**config.mk**
```make
export PLATFORM = asap7
export DESIGN_NAME = fir_decim_mac
export DESIGN_NICKNAME = d
export VERILOG_FILES = /design/src/rtl/fir_pkg.sv /design/src/rtl/fir_coeff_bank.sv /design/src/rtl/fir_decim_mac.sv
export SDC_FILE = /design/constraint.sdc
export NUM_CORES = 1
export LEC_CHECK = 0
export ABC_CLOCK_PERIOD_IN_PS = 1000
export BUFFER_PORTS_ARGS = -buffer_cell BUFx3_ASAP7_75t_R
export CORE_MARGIN = 0.75
export CORE_UTILIZATION = 45
export CORNER = BC
export DETAILED_ROUTE_END_ITERATION = 12
export GPL_ROUTABILITY_DRIVEN = 0
export PLACE_DENSITY = 0.67
export SYNTH_ARGS = -nofsm -noshare
export SYNTH_HDL_FRONTEND = slang
export SYNTH_SLANG_ARGS = --single-unit
```
**constraint.sdc**
```tcl
# times in ps, capacitances in fF
create_clock -name clk -period 1000 [get_ports clk]
set_input_delay 150 -clock clk [delete_from_list [all_inputs] [get_ports clk]]
set_output_delay 150 -clock clk [all_outputs]
set_load 1 [all_outputs]
```
**src/rtl/fir_pkg.sv**
```systemverilog
// Shared types and default coefficients for the fir_decim_mac decimating FIR.
package fir_pkg;

   // Sequencer states: waiting for samples, running a MAC pass, holding a result.
   typedef enum logic [1:0] {
      IDLE = 2'd0,
      MAC  = 2'd1,
      HOLD = 2'd2
   } fir_state_e;

   // Power-up coefficient for tap idx of a num_taps filter. The 8-tap set is the
   // tuned low-pass; any other length falls back to a symmetric triangle.
   function automatic int fir_default_coeff(input int num_taps, input int idx);
      int lo;
      int result;
      result = 0;
      if (num_taps == 8) begin
         case (idx)
            0, 7:    result = 10;
            1, 6:    result = 32;
            2, 5:    result = 84;
            default: result = 127;
         endcase
      end else begin
         lo     = (idx < (num_taps - 1 - idx)) ? idx : (num_taps - 1 - idx);
         result = lo + 1;
      end
      return result;
   endfunction

endpackage

```
**src/rtl/fir_coeff_bank.sv**
```systemverilog
// Coefficient storage for fir_decim_mac.
// FIR_COEFF_LOAD_EN defined: shadow bank written through coeff_we/coeff_addr/
// coeff_data, copied to the active bank on coeff_commit; the active bank is
// snapshotted into a working set on latch (MAC start) so a running pass never
// sees a commit. Undefined: the read port returns the package defaults and all
// load inputs are ignored.
module fir_coeff_bank
   import fir_pkg::*;
#(
   parameter int NUM_TAPS    = 8,
   parameter int COEFF_WIDTH = 8,
   parameter int AW          = $clog2(NUM_TAPS)
) (
   input  logic                          clk,
   input  logic                          reset,
   input  logic                          coeff_we,
   input  logic [AW-1:0]                 coeff_addr,
   input  logic signed [COEFF_WIDTH-1:0] coeff_data,
   input  logic                          coeff_commit,
   input  logic                          latch,
   input  logic [AW-1:0]                 rd_addr,
   output logic signed [COEFF_WIDTH-1:0] rd_coeff
);

`ifdef FIR_COEFF_LOAD_EN
   logic signed [COEFF_WIDTH-1:0] dflt     [NUM_TAPS];
   logic signed [COEFF_WIDTH-1:0] shadow_q [NUM_TAPS];
   logic signed [COEFF_WIDTH-1:0] shadow_d [NUM_TAPS];
   logic signed [COEFF_WIDTH-1:0] active_q [NUM_TAPS];
   logic signed [COEFF_WIDTH-1:0] active_d [NUM_TAPS];
   logic signed [COEFF_WIDTH-1:0] work_q   [NUM_TAPS];
   logic signed [COEFF_WIDTH-1:0] work_d   [NUM_TAPS];

   for (genvar gi = 0; gi < NUM_TAPS; gi++) begin : g_dflt
      assign dflt[gi] = COEFF_WIDTH'(fir_default_coeff(NUM_TAPS, gi));
   end

   // Shadow writes, commit to active, and snapshot of active at MAC start.
   always_comb begin
      shadow_d = shadow_q;
      active_d = active_q;
      work_d   = work_q;
      for (int i = 0; i < NUM_TAPS; i++) begin
         if (coeff_we && (coeff_addr == AW'(i))) begin
            shadow_d[i] = coeff_data;
         end
      end
      if (coeff_commit) begin
         active_d = shadow_q;
      end
      if (latch) begin
         work_d = active_q;
      end
   end

   // All three banks return to the default set on reset.
   always_ff @(posedge clk) begin
      if (!reset) begin
         shadow_q <= dflt;
         active_q <= dflt;
         work_q   <= dflt;
      end else begin
         shadow_q <= shadow_d;
         active_q <= active_d;
         work_q   <= work_d;
      end
   end

   assign rd_coeff = work_q[rd_addr];
`else
   logic unused_inputs;
   assign unused_inputs = ^{clk, reset, coeff_we, coeff_addr, coeff_data,
                            coeff_commit, latch};

   assign rd_coeff = COEFF_WIDTH'(fir_default_coeff(NUM_TAPS, int'(rd_addr)));
`endif

endmodule

```
**src/rtl/fir_decim_mac.sv**
```systemverilog
// Time-multiplexed decimating FIR: one MAC per clock, one result per DECIMATE
// accepted samples, valid/ready output with a one-deep pending sample buffer.
// Runtime coefficient loading is compiled in with FIR_COEFF_LOAD_EN.
module fir_decim_mac
   import fir_pkg::*;
#(
   parameter int NUM_TAPS    = 8,
   parameter int COEFF_WIDTH = 8,
   parameter int DATA_WIDTH  = 16,
   parameter int OUT_WIDTH   = 32,
   parameter int DECIMATE    = 4
) (
   input  logic                          clk,
   input  logic                          reset,
   input  logic                          sample,
   input  logic signed [DATA_WIDTH-1:0]  data_in,
   input  logic                          coeff_we,
   input  logic [$clog2(NUM_TAPS)-1:0]   coeff_addr,
   input  logic signed [COEFF_WIDTH-1:0] coeff_data,
   input  logic                          coeff_commit,
   output logic                          out_valid,
   input  logic                          out_ready,
   output logic signed [OUT_WIDTH-1:0]   data_out,
   output logic                          done,
   output logic                          busy,
   output logic                          overrun
);

   localparam int AW  = $clog2(NUM_TAPS);
   localparam int TCW = $clog2(NUM_TAPS + 1);
   localparam int DCW = (DECIMATE > 1) ? $clog2(DECIMATE) : 1;
   localparam int PW  = COEFF_WIDTH + DATA_WIDTH;
   // Tap counter runs 0..NUM_TAPS-1 issuing products, then one drain cycle
   // at NUM_TAPS where the last registered product is folded into acc.
   localparam logic [TCW-1:0] TAP_DRAIN  = TCW'(NUM_TAPS);
   localparam logic [DCW-1:0] DECIM_LAST = DCW'(DECIMATE - 1);

   fir_state_e                   state_q, state_d;
   logic [TCW-1:0]               tap_cnt_q, tap_cnt_d;
   logic [DCW-1:0]               decim_cnt_q, decim_cnt_d;
   logic signed [DATA_WIDTH-1:0] x_q [NUM_TAPS];
   logic signed [DATA_WIDTH-1:0] x_d [NUM_TAPS];
   logic signed [PW-1:0]         prod_q, prod_d;
   logic signed [OUT_WIDTH-1:0]  acc_q, acc_d;
   logic                         pend_valid_q, pend_valid_d;
   logic signed [DATA_WIDTH-1:0] pend_data_q, pend_data_d;
   logic signed [OUT_WIDTH-1:0]  data_out_q, data_out_d;
   logic                         out_valid_q, out_valid_d;
   logic                         done_q, done_d;
   logic                         overrun_q, overrun_d;

   logic                         take;
   logic signed [DATA_WIDTH-1:0] take_data;
   logic                         load;
   logic signed [OUT_WIDTH-1:0]  load_val;
   logic                         coeff_latch;
   logic [AW-1:0]                tap_idx;
   logic signed [COEFF_WIDTH-1:0] coeff_rd;
   logic signed [PW-1:0]         mult;
   logic signed [OUT_WIDTH-1:0]  prod_ext;

   assign tap_idx  = tap_cnt_q[AW-1:0];
   assign mult     = PW'(coeff_rd) * PW'(x_q[tap_idx]);
   assign prod_ext = {{(OUT_WIDTH - PW){prod_q[PW-1]}}, prod_q};

   fir_coeff_bank #(
      .NUM_TAPS    (NUM_TAPS),
      .COEFF_WIDTH (COEFF_WIDTH),
      .AW          (AW)
   ) u_coeff_bank (
      .clk          (clk),
      .reset        (reset),
      .coeff_we     (coeff_we),
      .coeff_addr   (coeff_addr),
      .coeff_data   (coeff_data),
      .coeff_commit (coeff_commit),
      .latch        (coeff_latch),
      .rd_addr      (tap_idx),
      .rd_coeff     (coeff_rd)
   );

   // Sequencer: sample intake, MAC pass, result hand-off and pending buffer.
   always_comb begin
      state_d      = state_q;
      tap_cnt_d    = tap_cnt_q;
      decim_cnt_d  = decim_cnt_q;
      x_d          = x_q;
      prod_d       = prod_q;
      acc_d        = acc_q;
      pend_valid_d = pend_valid_q;
      pend_data_d  = pend_data_q;
      data_out_d   = data_out_q;
      out_valid_d  = out_valid_q;
      overrun_d    = overrun_q;
      take         = 1'b0;
      take_data    = data_in;
      load         = 1'b0;
      load_val     = acc_q;
      coeff_latch  = 1'b0;

      // Consumer takes the current result; a same-edge load below re-asserts.
      if (out_valid_q && out_ready) begin
         out_valid_d = 1'b0;
      end

      case (state_q)
         IDLE: begin
            // A buffered sample always goes first; a fresh strobe refills the buffer.
            if (pend_valid_q) begin
               take         = 1'b1;
               take_data    = pend_data_q;
               pend_valid_d = sample;
               if (sample) begin
                  pend_data_d = data_in;
               end
            end else if (sample) begin
               take = 1'b1;
            end

            if (take) begin
               for (int k = NUM_TAPS - 1; k > 0; k--) begin
                  x_d[k] = x_q[k-1];
               end
               x_d[0] = take_data;
               if (decim_cnt_q == DECIM_LAST) begin
                  decim_cnt_d = '0;
                  coeff_latch = 1'b1;
                  acc_d       = '0;
                  prod_d      = '0;
                  tap_cnt_d   = '0;
                  state_d     = MAC;
               end else begin
                  decim_cnt_d = decim_cnt_q + DCW'(1);
               end
            end
         end

         MAC, HOLD: begin
            if (sample) begin
               if (pend_valid_q) begin
                  overrun_d = 1'b1;
               end else begin
                  pend_valid_d = 1'b1;
                  pend_data_d  = data_in;
               end
            end

            if (state_q == MAC) begin
               // Product of the previous tap is accumulated while the next is formed.
               acc_d = acc_q + prod_ext;
               if (tap_cnt_q == TAP_DRAIN) begin
                  if (out_valid_q && !out_ready) begin
                     state_d = HOLD;
                  end else begin
                     load     = 1'b1;
                     load_val = acc_d;
                     state_d  = IDLE;
                  end
               end else begin
                  prod_d    = mult;
                  tap_cnt_d = tap_cnt_q + TCW'(1);
               end
            end else begin
               if (!out_valid_q || out_ready) begin
                  load     = 1'b1;
                  load_val = acc_q;
                  state_d  = IDLE;
               end
            end
         end

         default: begin
            state_d = IDLE;
         end
      endcase

      if (load) begin
         data_out_d  = load_val;
         out_valid_d = 1'b1;
      end
      done_d = load;
   end

   // State and datapath registers; reset abandons any pass without output.
   always_ff @(posedge clk) begin
      if (!reset) begin
         state_q      <= IDLE;
         tap_cnt_q    <= '0;
         decim_cnt_q  <= '0;
         for (int k = 0; k < NUM_TAPS; k++) begin
            x_q[k] <= '0;
         end
         prod_q       <= '0;
         acc_q        <= '0;
         pend_valid_q <= 1'b0;
         pend_data_q  <= '0;
         data_out_q   <= '0;
         out_valid_q  <= 1'b0;
         done_q       <= 1'b0;
         overrun_q    <= 1'b0;
      end else begin
         state_q      <= state_d;
         tap_cnt_q    <= tap_cnt_d;
         decim_cnt_q  <= decim_cnt_d;
         x_q          <= x_d;
         prod_q       <= prod_d;
         acc_q        <= acc_d;
         pend_valid_q <= pend_valid_d;
         pend_data_q  <= pend_data_d;
         data_out_q   <= data_out_d;
         out_valid_q  <= out_valid_d;
         done_q       <= done_d;
         overrun_q    <= overrun_d;
      end
   end

   assign data_out  = data_out_q;
   assign out_valid = out_valid_q;
   assign done      = done_q;
   assign overrun   = overrun_q;
   assign busy      = (state_q != IDLE);

endmodule
```
* Word level (Yosys, flattened, before mapping)
Cells that the tools add are included.
Storage, ports and cells: register bits 244, latch bits 0, bits in writable memories 0, ROM bits 0, input bits 33, logic and storage cells 112, memories 0
Operators by class: add/sub/neg operators 3, $mul 1, div/mod/pow operators 0, magnitude comparators 1, eq/ne operators 18, shifts and indexed selects 0, muxes and demuxes 48, bitwise logic cells 1, reduce and logical (&&, ||, !) cells 21
Operators by type and width (number):
- $mux 32 | 7
- $mux 16 | 6
- $mux 24 | 4
- $pmux 32 s2 | 1
- $bmux 16 s3 | 1
- $pmux 24 s2 | 1
- $add 32x24->32 | 1
- $pmux 16 s2 | 1
- $mul 8x16->24 | 1
- $pmux 7 s3 | 1
- $mux 4 | 4
- $mux 2 | 7
- $mux 1 | 12
- $ne 2x2->1 const B | 6
- $reduce_and 4->1 | 3
- $eq 3x3->1 const B | 3
- $pmux 4 s2 | 1
- $reduce_or 2->1 | 4
- $ne 3x3->1 const B | 2
- $reduce_bool 2->1 | 3
- $reduce_and 5->1 | 1
- $add 4x1->4 const B | 1
- $eq 2x2->1 const B | 2
- $eq 4x4->1 const B | 1
- other kinds (16) | 19

* Logic depth before layout (Yosys ltp)
Gate-level depths: netlist of run 1.
depth after elaboration 8, depth in mapped cells 29

* Cells and area by module
Synthesis of run 1 repeated with hierarchy kept, for this count alone.
Second synthesis, totals: cells, all modules 2132, area, all modules 259.932 um^2
Modules (own cells, without submodules):
- fir_decim_mac | instances 1, cells an instance 2120, area an instance 258.780 um^2, sequential area each 71.150 um^2
- fir_coeff_bank | instances 1, cells an instance 12, area an instance 1.152 um^2, sequential area each 0.000 um^2

* Least setup slack after synthesis of run 1
No wires, ideal clock.
path kind register to register, from reg tap_cnt_q[0], to reg prod_q[20], data arrival time 681.8 ps, required time 985.9 ps, path slack 304.1 ps, stages on the path, launching flop included 29, buffers on the path 5, path through DFFHQNx1 -> BUFx3 -> BUFx3 -> BUFx3 -> BUFx3 -> BUFx2 -> NOR2x1 -> AO21x1 -> AO21x1 -> OA21x2 -> AND2x2 -> XNOR2x2 -> XNOR2x2 -> FAx1 -> FAx1 -> INVx1 -> FAx1 -> AND2x2 -> OR3x1 -> INVx1 -> OA211x2 -> OR4x1 -> AND3x1 -> AOI21x1 -> MAJx2 -> MAJx2 -> OA211x2 -> OR5x1 -> NAND3x1
On the way: longest elaborated chain between the ends 8
RTL lines:
- start, declared | RTL line fir_decim_mac.sv:39 | logic [TCW-1:0] tap_cnt_q, tap_cnt_d;
- start signal, assigned | RTL line fir_decim_mac.sv:203 | tap_cnt_q <= tap_cnt_d;
- $not 3->4 (implied by the code) | RTL line fir_decim_mac.sv:63 | assign mult = PW'(coeff_rd) * PW'(x_q[tap_idx]);
- $bmux 16 s3 | RTL line fir_decim_mac.sv:63
- $mux 16 (implied by the code) (2 in series) | RTL line fir_decim_mac.sv:63
- $mul 8x16->24 | RTL line fir_decim_mac.sv:63
- $mux 24 | RTL line fir_decim_mac.sv:151 | if (tap_cnt_q == TAP_DRAIN) begin
- $mux 24 | RTL line fir_decim_mac.sv:148 | if (state_q == MAC) begin
- $pmux 24 s2 | RTL line fir_decim_mac.sv:106 | case (state_q)
- end signal, assigned | RTL line fir_decim_mac.sv:206 | prod_q <= prod_d;
- end, declared | RTL line fir_decim_mac.sv:43 | logic signed [PW-1:0] prod_q, prod_d;
Several ways; a longest one is shown, not always the timed one. The select of a mux whose other input is x is not followed. A chain may end at the register's enable or synchronous reset.

* Worst setup path in the final report of run 1
from reg tap_cnt_q[2], to reg prod_q[20]
The elaborated chain is that of the path after synthesis.

==> results of run 1 <==
[synthesized netlist by cell type, drive strengths merged (43+ instances only)]
cell    count
XOR2       43
AND3       45
NAND2     256
BUF       135
OA21       66
OAI22      44
AO21       91
AND2      125
NOR2       70
XNOR2      91
OA211     208
FA         59
DFFHQN    243
INV       269
MAJ        48
[power by group]
| part | total [W] | internal (W) | switching [W] |
|---|---|---|---|
| combinational | 0.000190 | 0.0000954 | 0.0000947 |
| clock | 0.000309 | 0.000170 | 0.000138 |
| sequential | 0.000400 | 0.000385 | 0.0000146 |
[cell families (layout without fill, tap and decap cells)]
family | Yosys count | in the layout | synth area share (%)
adders and majority gates | 107 | 107 | 7.588
xor gates and xnor gates | 134 | 134 | 8.921
and+or+nand+nor | 571 | 571 | 20.89
AOI/OAI and AO/OA | 507 | 507 | 24.19
DFF | 243 | 243 | 29.32
buffers and inverters | 404 | 359 | 9.090
[worst max-delay path, cell delays in order (launching register included)]
cell and delay [ps]:
DFFHQNx1 36, BUFx3 36, INVx1 76, OA211x2 63, OR3x1 21, OA21x2 17
AND2x2 25, XNOR2x2 25, XNOR2x2 26, FAx1 46, FAx1 38, INVx1 14
FAx1 126, AND2x2 40, OR3x1 22, INVx1 7, OA211x2 19, OR4x1 12
AND3x1 26, AOI21x1 10, MAJx2 22, MAJx2 22, OA211x2 31, OR5x1 35
NAND3x1 11
[metal layers]
metal	GRT usage (%)	share of wire, %	up-vias
M3	17.67	50	637
M6	0	0	0
M7	0	0	-
M1	-	-	6300
M2	21.61	42	9060
M4	1.287	6.4	56
M5	0.9203	1.2	0
[stage by stage]
stage	instances	power [W]	worst slack, ps	cell area [um^2]
CTS	2091	0.0009008	168.5	248.8
global route	2091	0.0009209	127.3	248.8
detailed placement	2065	0.0005998	168.5	242.3
finish	2091	0.0008986	158.3	248.8
floorplan	1966	0.0005833	304.1	241.7
global placement	2065	0.0005981	171.3	242.3
[registers in the layout (all words and copies together), names as in the netlist, 2 cells and up]
register	count
x_q	128
prod_q	23
data_out	32
pend_data_q	16
state_q	2
acc_q	32
tap_cnt_q	4
decim_cnt_q	2
[layout make-up]
cell class                 count  area [um^2]
sequential                   243        70.87
inverter                     269        11.77
timing repair buffer          64        5.774
clock inverter                 2       0.5249
fill                        2652        282.8
tap                          170        4.957
multi-input combinational   1319        148.9
clock buffer                  24        6.051
[cells in the final DEF (no fill, tap or decap), types with 59 or more instances in the layout]
cell type,count
AND2x2,123
XNOR2x2,86
OA211x2,208
NOR2x1,70
BUFx3,61
FAx1,59
DFFHQNx1,242
NAND2x1,256
OA21x2,66
AO21x1,89
INVx1,269
[how the worst min path moves through the flow]
stage,slack (ps),endpoint,cells after the start,startpoint
after floorplan,39,data_out[2],1,data_out[2]
after global placement,40,data_out[2],1,data_out[2]
after detailed placement,40,data_out[2],1,data_out[2]
after CTS,41,data_out[2],1,data_out[2]
after global routing,43,data_out[2],1,data_out[2]
final,41,data_out[2],1,data_out[2]
==> metrics.md, run 1 <==
| Metric | Value |
|---|---|
| Status | `finished clean` |
| Clock Path Buffers | `3` |
| Max Cap Viol | `0` |
| CP Capture Point | `prod_q[20]` |
| Drt first pass iters | `4` |
| Cell leakage power | `approximately 170 nW` |
| Critical path launch point | `tap_cnt_q[2]` |
| Max-slew violation count | `0` |
| Final min period | `841.7 ps` |
| Dominant synthesized flop cell | `DFFHQNx1` |
| Yosys top cell area share | `29.32%` |
| Diodes inserted | `0` |
| Worst Path Arrival | `about 900 ps` |
| Slew HR | `22.62%` |
| Site Rows | `85` |
| CP Data Required Time | `between 1000 and 1500 ps` |
| Worst Clk Skew | `between 9 and 10 ps` |
| CTS Root Cell | `BUFx8` |
| Worst Tran Pin Value | `approximately 250 ps` |
| Critical Path Sink Type | `flop` |
| M3 wire length | `2.204 mm` |
| Capturing point of the worst reg2reg path | `prod_q[20]` |
| WS Path Type | `flop to flop` |
| Worst setup SP type | `flop` |
| Distinct cells, synth | `a little over 40` |
| Reg clk slew, reported paths | `approximately 15 ps` |
| Final ANT Viol Nets | `0` |
| Initial Util | `between 40 and 50%` |
| Drt total wl | `~4.4 mm` |
| Final setup vio count | `0` |
| DIE AREA | `just over 600 um^2` |
| Die Ht | `roughly 25 um` |
| CTS Sinks | `~240` |
| Post-CTS Hold Buffers | `0` |
| Die width | `between 20 and 25 um` |
| Worst Hold Class | `flop to flop` |
| Largest fanout on the critical path | `37` |
| Setup TNS | `0 ps` |
| Top Ports | `just under 70` |
| Min Hold Slack | `about 41 ps` |
| Peak VDD IR | `roughly 1.5 mV` |
| Syn_area_per_cell | `~0.12 um^2` |
| CTS H-Tree Depth | `1` |
| Vias in the first global route | `14530` |
| Grt total ovfl | `0` |
| Drc violations | `0` |
| Global-route wire length before repair | `roughly 7.1 mm` |
| Routed WL per cell | `roughly 2.1 um` |
| Post-Syn Nets | `a little over 2000` |
| CTS buffer count | `15` |
| Nets | `2004` |
| Pwr Density | `~3600 nW/um^2` |
| Area growth, synth to finish | `2.950%` |
| Number of setup buffers added after CTS | `0` |
| CTS tree | `built` |
| Peak Freq | `1.188 GHz` |
| Final period util | `84.17%` |
| DRT M2 WL | `1.874 mm` |
| Mapped Cells | `approximately 2000` |
| Drt initial violations | `around 460` |
| Cts repair resizes | `0` |
| Hpwl dp | `roughly 3 mm` |
| Number of vias per cell | `between 7 and 8` |
| RSZ-0062 raised after global routing | `false` |
| R2R depth | `24` |
| Layout cell share with drive strength beyond 1 | `roughly 37%` |
| Post-synthesis cell area | `about 240 um^2` |
| R2R Setup Slk | `between 150 and 200 ps` |
| Final hold violation count | `0` |
| # port buffers | `55` |
| Synth area leaders | `DFFHQNx1 (29%), OA211x2 (10%), NAND2x1 (9.3%)` |
| Syn. warnings | `1` |
| M4 wire len | `between 200 and 300 um` |
| Worst skew pair latency | `around 70 ps` |
| Number of register bits inferred by synthesis | `approximately 240` |
| Critical R2R Launch | `tap_cnt_q[2]` |
| Top cell type by total area after synthesis | `DFFHQNx1` |
| Core region area | `531.7 um^2` |
| Tot GR Track Use | `approximately 8.6%` |
| Async set-reset flop share out of synthesis | `0%` |
| Largest net degree at the start of global routing | `between 100 and 150` |
| Vias | `~16000` |
| Post-synthesis sequential area ratio | `29.32%` |
| Core Util, Final | `a little under half` |
No activity file was read; power rests on OpenSTA's default activity.
==> run 2: changes to the inputs <==
--- a/config.mk
+++ b/config.mk
@@ -5,14 +5,14 @@
 export SDC_FILE = /design/constraint.sdc
 export NUM_CORES = 1
 export LEC_CHECK = 0
-export ABC_CLOCK_PERIOD_IN_PS = 1000
+export ABC_CLOCK_PERIOD_IN_PS = 750
 export BUFFER_PORTS_ARGS = -buffer_cell BUFx3_ASAP7_75t_R
 export CORE_MARGIN = 0.75
 export CORE_UTILIZATION = 45
 export CORNER = BC
 export DETAILED_ROUTE_END_ITERATION = 12
 export GPL_ROUTABILITY_DRIVEN = 0
-export PLACE_DENSITY = 0.67
+export PLACE_DENSITY = 0.7
 export SYNTH_ARGS = -nofsm -noshare
 export SYNTH_HDL_FRONTEND = slang
 export SYNTH_SLANG_ARGS = --single-unit
==> constraint.sdc (replaced) <==
# times in ps, capacitances in fF
create_clock -name clk -period 750 [get_ports clk]
set_input_delay 112.5 -clock clk [delete_from_list [all_inputs] [get_ports clk]]
set_output_delay 112.5 -clock clk [all_outputs]
set_load 1 [all_outputs]
==> run 2 against run 1 <==
  * The run now ends with slew limit unresolved
  * Power is 31% higher
  * Die area unchanged
  * Via count shrank 0.38%
  * Non-clock buffer count grew 10
  * Worst setup slack worse by 140 ps
  * Cell count increased by 0.33%
  * Fmax up 16%
  * Register-to-register slack got worse by 140 ps
  * Largest cell class unchanged
  * Largest power group unchanged
  * Highest routed layer unchanged
==> metrics.md, run 2 (same netlist as run 1, synthesis figures left out) <==
| Metric | Value |
|---|---|
| Commonest non-fill, non-tap cell in the layout | `INVx1` |
| Diodes inserted | `0` |
| Top Ports | `69` |
| RSZ-0062 raised after global routing | `false` |
| Largest fanout on the critical path | `94` |
| # port buffers | `55` |
| Final hold violation count | `0` |
| M3 wire length | `2.196 mm` |
| R2R Setup Slk | `22 ps` |
| CP cell instances | `BUFx24, OA211x2, OR3x1, OA21x2, AND2x2, NAND2x1, NAND2x1, FAx1, FAx1, INVx1, FAx1, OA211x2, NOR2x1, AO221x1, AO21x1, AND3x1, AOI21x1, MAJx2, MAJx2, OA211x2, OR5x1, NAND3x1` |
| Initial Util | `between 40% and 50%` |
| Final min period | `between 700 and 800 ps` |
| Combinational Power Share | `a little over a fifth` |
| Routed WL per cell | `around 2.1 um` |
| Setup TNS | `0 ps` |
| Biggest register | `x_q` |
| Number of vias per cell | `7.622` |
| Die Ht | `between 20 and 25 um` |
| Critical Path Sink Type | `flop` |
| DRT M2 WL | `1.797 mm` |
| Drt first pass iters | `4` |
| Drt total wl | `between 4 and 5 mm` |
| CTS H-Tree Depth | `1` |
| Final setup vio count | `0` |
| CTS tree | `built` |
| Worst setup SP type | `flop` |
| Layout cell share with drive strength beyond 1 | `a little under two fifths` |
| DIE AREA | `between 600 and 700 um^2` |
| Site Rows | `85` |
| Critical path launch point | `tap_cnt_q[0]` |
| Worst Tran Pin Value | `357.7 ps` |
| CP Data Required Time | `approximately 800 ps` |
| Critical R2R Launch | `tap_cnt_q[0]` |
| Worst skew pair latency | `67 ps` |
| Switching share of power | `between 20 and 30%` |
| Core region area | `531.7 um^2` |
| Slowest-stage cell, CP | `FAx1` |
| Clock group share of total power | `approximately a third` |
| Final period util | `97.01%` |
| Cts repair resizes | `0` |
| Largest net degree at the start of global routing | `157` |
| Core Util, Final | `a little under half` |
| WS Path Type | `flop to flop` |
| Share of power burned in registers | `45.4%` |
| Pwr Total | `0.001175 W` |
| Clock Path Buffers | `3` |
| Largest register FFs | `128` |
| Fill cells | `2596` |
| Worst Clk Skew | `7.024 ps` |
| Reg clk slew, reported paths | `around 14 ps` |
| Cell leakage power | `roughly 180 nW` |
| Grt total ovfl | `0` |
| Die width | `approximately 25 um` |
| Failing checks | `slew limit` |
| Max Cap Viol | `0` |
| Drc violations | `0` |
| Peak Freq | `between 1 and 1.5 GHz` |
| Most frequent cells in the layout | `INVx1 (269), NAND2x1 (256), DFFHQNx1 (242)` |
| Tot GR Track Use | `~8.6%` |
| Area growth, synth to finish | `3.173%` |
| Max-slew violation count | `between 40 and 50` |
| CTS Root Cell | `BUFx8` |
| Sw Pwr | `around 0.00033 W` |
| Vias | `15990` |
| Slew HR | `-11.78%` |
| CTS buffer count | `15` |
| Nets | `around 2000` |
| M4 wire len | `282 um` |
| R2R depth | `22` |
| Status | `finished with violations` |
| Worst path max stage delay | `between 80 and 90 ps` |
| HP Start | `data_out[2]` |
| Pwr Density | `between 4000 and 5000 nW/um^2` |
| Worst Hold Class | `flop to flop` |
| Worst Path Arrival | `a little under 800 ps` |
| CP Capture Point | `prod_q[20]` |
| Vias in the first global route | `14680` |
| Max Used Layer | `M5` |
| Global-route wire length before repair | `7.160 mm` |
| Drt initial violations | `601` |
| Worst hold path depth | `1` |
| Capturing point of the worst reg2reg path | `prod_q[20]` |
| Internal | `~0.00085 W` |
| Final ANT Viol Nets | `0` |
| CTS Sinks | `243` |
| Peak VDD IR | `roughly 2.0 mV` |
| Hpwl dp | `a little over 3 mm` |
run 2: cell types whose count changed in the layout (fill, tap and decap cells not counted), sizes merged:
| cell | previous run | this run |
|---|---|---|
| BUF | 88 | 95 |
run 2: worst min-delay path by stage:
stage / endpoint / slack (ps)
final: data_out[2] / 41
after global routing: data_out[2] / 44
after CTS: data_out[2] / 41
after detailed placement: data_out[2] / 40
after global placement: data_out[2] / 40
after floorplan: data_out[2] / 39
run 2: layout make-up:
| class | instances | area (um^2) | share of cell area [%] |
|---|---|---|---|
| tap | 170 | 4.957 | 1.988 |
| clock buffer | 21 | 5.424 | 2.175 |
| inverter | 269 | 11.77 | 4.718 |
| multi-input combinational | 1319 | 148.9 | 59.71 |
| timing repair buffer | 74 | 6.940 | 2.783 |
| sequential | 243 | 70.87 | 28.42 |
| clock inverter | 2 | 0.5249 | 0.2105 |
run 2: per-layer routing:
metal | vias up | global-route usage [%]
M1 | 6314 | -
M2 | 8933 | 21.14
M3 | 685 | 18.00
M4 | 60 | 1.274
M5 | 0 | 0.9071
M6 | 0 | 0
M7 | - | 0
run 2: power by group through the flow:
| stage | combinational (W) | sequential, W | clock [W] |
|---|---|---|---|
| finish | 0.000257 | 0.000534 | 0.000384 |
| global route | 0.000268 | 0.000535 | 0.000403 |
| CTS | 0.000252 | 0.000534 | 0.000390 |
| detailed placement | 0.000251 | 0.000549 | 0 |
| global placement | 0.000249 | 0.000549 | 0 |
| floorplan | 0.000231 | 0.000547 | 0 |
run 2: per-stage QoR:
stage	instances	hold WS, ps	setup WS, ps	cell area, um^2
4_1_cts	2094	41.06	13.19	249.0
3_5_place_dp	2071	40.47	13.65	243.1
6_report	2098	40.70	22.41	249.4
5_1_grt	2098	43.57	3.178	249.4
3_3_place_gp	2071	40.38	17.63	243.1
2_1_floorplan	1966	39.02	54.08	241.7
run 2: timing repair:
action | 4_1_cts | 5_1_grt
hold buffers | 0 | 0
setup buffers | 0 | 4
setup endpoints to repair | 0 | 1
run 2: worst max-delay path: cells and delay by family, from the launching register on:
kind                       cells  cell delay [ps]
AOI/OAI and AO/OA              7              193
adders and majority gates      5              213
buffers and inverters          2               41
DFF                            1               48
and+or+nand+nor                8              176
==> run 3: changes to the inputs <==
--- a/config.mk
+++ b/config.mk
@@ -8,11 +8,11 @@
 export ABC_CLOCK_PERIOD_IN_PS = 750
 export BUFFER_PORTS_ARGS = -buffer_cell BUFx3_ASAP7_75t_R
 export CORE_MARGIN = 0.75
-export CORE_UTILIZATION = 45
+export CORE_UTILIZATION = 38
 export CORNER = BC
 export DETAILED_ROUTE_END_ITERATION = 12
 export GPL_ROUTABILITY_DRIVEN = 0
-export PLACE_DENSITY = 0.7
+export PLACE_DENSITY = 0.62
 export SYNTH_ARGS = -nofsm -noshare
 export SYNTH_HDL_FRONTEND = slang
 export SYNTH_SLANG_ARGS = --single-unit
==> run 3 against run 2 <==
  * The flow still finishes with violations (slew limit)
  * Clock power shrank 5.5%
  * Critical path type unchanged
  * Wire length grew 2.1%
  * Die area grew 17%
  * Fmax grew 1.2%
  * Largest power group unchanged
  * Clock skew grew 0.95 ps
  * Combinational power is essentially flat
  * Critical path depth grew 1
==> metrics.md, run 3 (same netlist as run 1, synthesis figures left out) <==
| Metric | Value |
|---|---|
| Number of vias per cell | `7.401` |
| Global-route wire length before repair | `about 7.1 mm` |
| Worst Hold Class | `flop to flop` |
| Hpwl dp | `between 3 and 4 mm` |
| Max-slew violation count | `99` |
| Largest register FFs | `approximately 130` |
| Non-Filler Instances | `about 2200` |
| Routed WL per cell | `2.047 um` |
| CTS buffer count | `14` |
| Worst setup SP type | `flop` |
| Critical Path Sink Type | `flop` |
| Core Util, Final | `approximately two fifths` |
| Core region area | `roughly 630 um^2` |
| WS Path Type | `flop to flop` |
| Post-Place Worst Slack | `20.12 ps` |
| Vias | `~16000` |
| Tot GR Track Use | `under 10%` |
| CTS Root Cell | `BUFx8` |
| Setup TNS | `0 ps` |
| Cell leakage power | `174.2 nW` |
| # port buffers | `between 50 and 60` |
| Site Rows | `93` |
| Top Ports | `69` |
| Biggest register | `x_q` |
| Drt first pass iters | `4` |
| Vias in the first global route | `around 15000` |
| Largest net degree at the start of global routing | `160` |
| Switching share of power | `about 28%` |
| Worst setup margin | `between 30 and 40 ps` |
| Worst skew pair latency | `about 68 ps` |
| Max Cap Viol | `0` |
| Die width | `around 27 um` |
| Commonest non-fill, non-tap cell in the layout | `INVx1` |
| Nets | `around 2000` |
| CTS Sinks | `243` |
| Most frequent cells in the layout | `INVx1 (268), NAND2x1 (256), DFFHQNx1 (242)` |
| Drc violations | `0` |
| Status | `finished with violations` |
| RSZ-0062 raised after global routing | `false` |
| CP Data Required Time | `803 ps` |
| Failing checks | `slew limit` |
| DIE AREA | `slightly above 700 um^2` |
| Internal | `0.0008284 W` |
| Initial Util | `a little under two fifths` |
| Largest fanout on the critical path | `25` |
| Die Ht | `roughly 27 um` |
| Clock Path Buffers | `3` |
| Worst Clk Skew | `~8 ps` |
| Drt initial violations | `around 480` |
| Layout cell share with drive strength beyond 1 | `between 30% and 40%` |
| Worst Tran Pin Value | `between 300 and 400 ps` |
| CTS H-Tree Depth | `1` |
| Sw Pwr | `between 0.0003 and 0.0004 W` |
| Reg clk slew, reported paths | `15 ps` |
| Final setup vio count | `0` |
| Post-CTS Hold Buffers | `0` |
| Slew HR | `-14.69%` |
| Fill cells | `approximately 3000` |
| Combinational Power Share | `approximately 22%` |
| Diodes inserted | `0` |
| Final hold violation count | `0` |
| Peak VDD IR | `around 1.9 mV` |
| Final ANT Viol Nets | `0` |
| Area growth, synth to finish | `3.637%` |
| Clock group share of total power | `31.5%` |
| Share of power burned in registers | `a little under half` |
| CTS tree | `built` |
| Placed insts | `about 2100` |
| Grt total ovfl | `0` |
| Peak Freq | `1.391 GHz` |
| Drt total wl | `about 4.4 mm` |
| Final min period | `roughly 720 ps` |
| Worst Path Arrival | `between 700 and 800 ps` |
| Pwr Density | `between 4000 and 5000 nW/um^2` |
| Final period util | `a little over nine tenths` |
==> run 3: layer usage <==
layer	track usage (%)	vias up	share of wire [%]	wire length, um
M1	-	6313	-	-
M2	18.68	8988	43	1924
M3	15.28	625	50	2191
M4	1.129	67	5.7	250
M5	0.7094	0	1.3	57
M6	0	0	0	0
M7	0	-	0	0
==> run 3: path summary, 6_finish.rpt <==
path                     start  slack, ps           to  cells after the start
hold reg to reg    data_out[2]         41  data_out[2]                      1
hold / removal     data_out[2]         41  data_out[2]                      1
setup reg to reg  tap_cnt_q[2]         31   prod_q[20]                     23
setup / recovery  tap_cnt_q[2]         31   prod_q[20]                     23
==> run 3: repair_timing <==
action	4_1_cts	5_1_grt
gates resized for setup	0	2
setup endpoints to repair	0	1
endpoints found under the hold margin	0	0
setup buffers	0	3
==> run 3: layout make-up <==
type	count	area, um^2	share of cell area, %
Clock buffer	20	4.943	1.973
Clock inverter	3	0.5540	0.2212
Inverter	269	11.78	4.703
Multi-Input combinational cell	1319	148.9	59.44
Sequential cell	243	70.87	28.29
Tap cell	233	6.794	2.712
Timing Repair Buffer	74	6.663	2.660
==> run 3: metrics by stage <==
stage / total power (W) / instance area (um^2) / hold WS, ps
after global routing: 0.001184 / 250.5 / 44.71
after global placement: 0.0007976 / 244.7 / 40.42
after CTS: 0.001154 / 250.2 / 41.77
after detailed placement: 0.0007999 / 244.7 / 40.96
after floorplan: 0.0007777 / 241.7 / 39.02
final: 0.001151 / 250.5 / 41.08
==> run 3: critical path: stages, from the launching register on <==
cell      delay [ps]
DFFHQNx1          40
INVx1             46
OA211x2           55
OR3x1             21
OA21x2            17
AND2x2            25
XNOR2x2           24
XNOR2x2           26
FAx1              49
FAx1              40
INVx1             16
FAx1              84
AND2x2            39
OR3x1             23
INVx1              7
OA211x2           19
OR4x1             12
AND3x1            25
AOI21x1           10
MAJx2             22
MAJx2             22
OA211x2           30
OR5x1             35
NAND3x1           11
==> run 3: power by group through the flow <==
stage / clock network, W / logic (W) / registers, W
after floorplan: 0 / 0.000231 / 0.000547
after detailed placement: 0 / 0.000251 / 0.000549
after global placement: 0 / 0.000249 / 0.000549
after global routing: 0.000382 / 0.000268 / 0.000534
final: 0.000363 / 0.000256 / 0.000533
after CTS: 0.000369 / 0.000252 / 0.000534
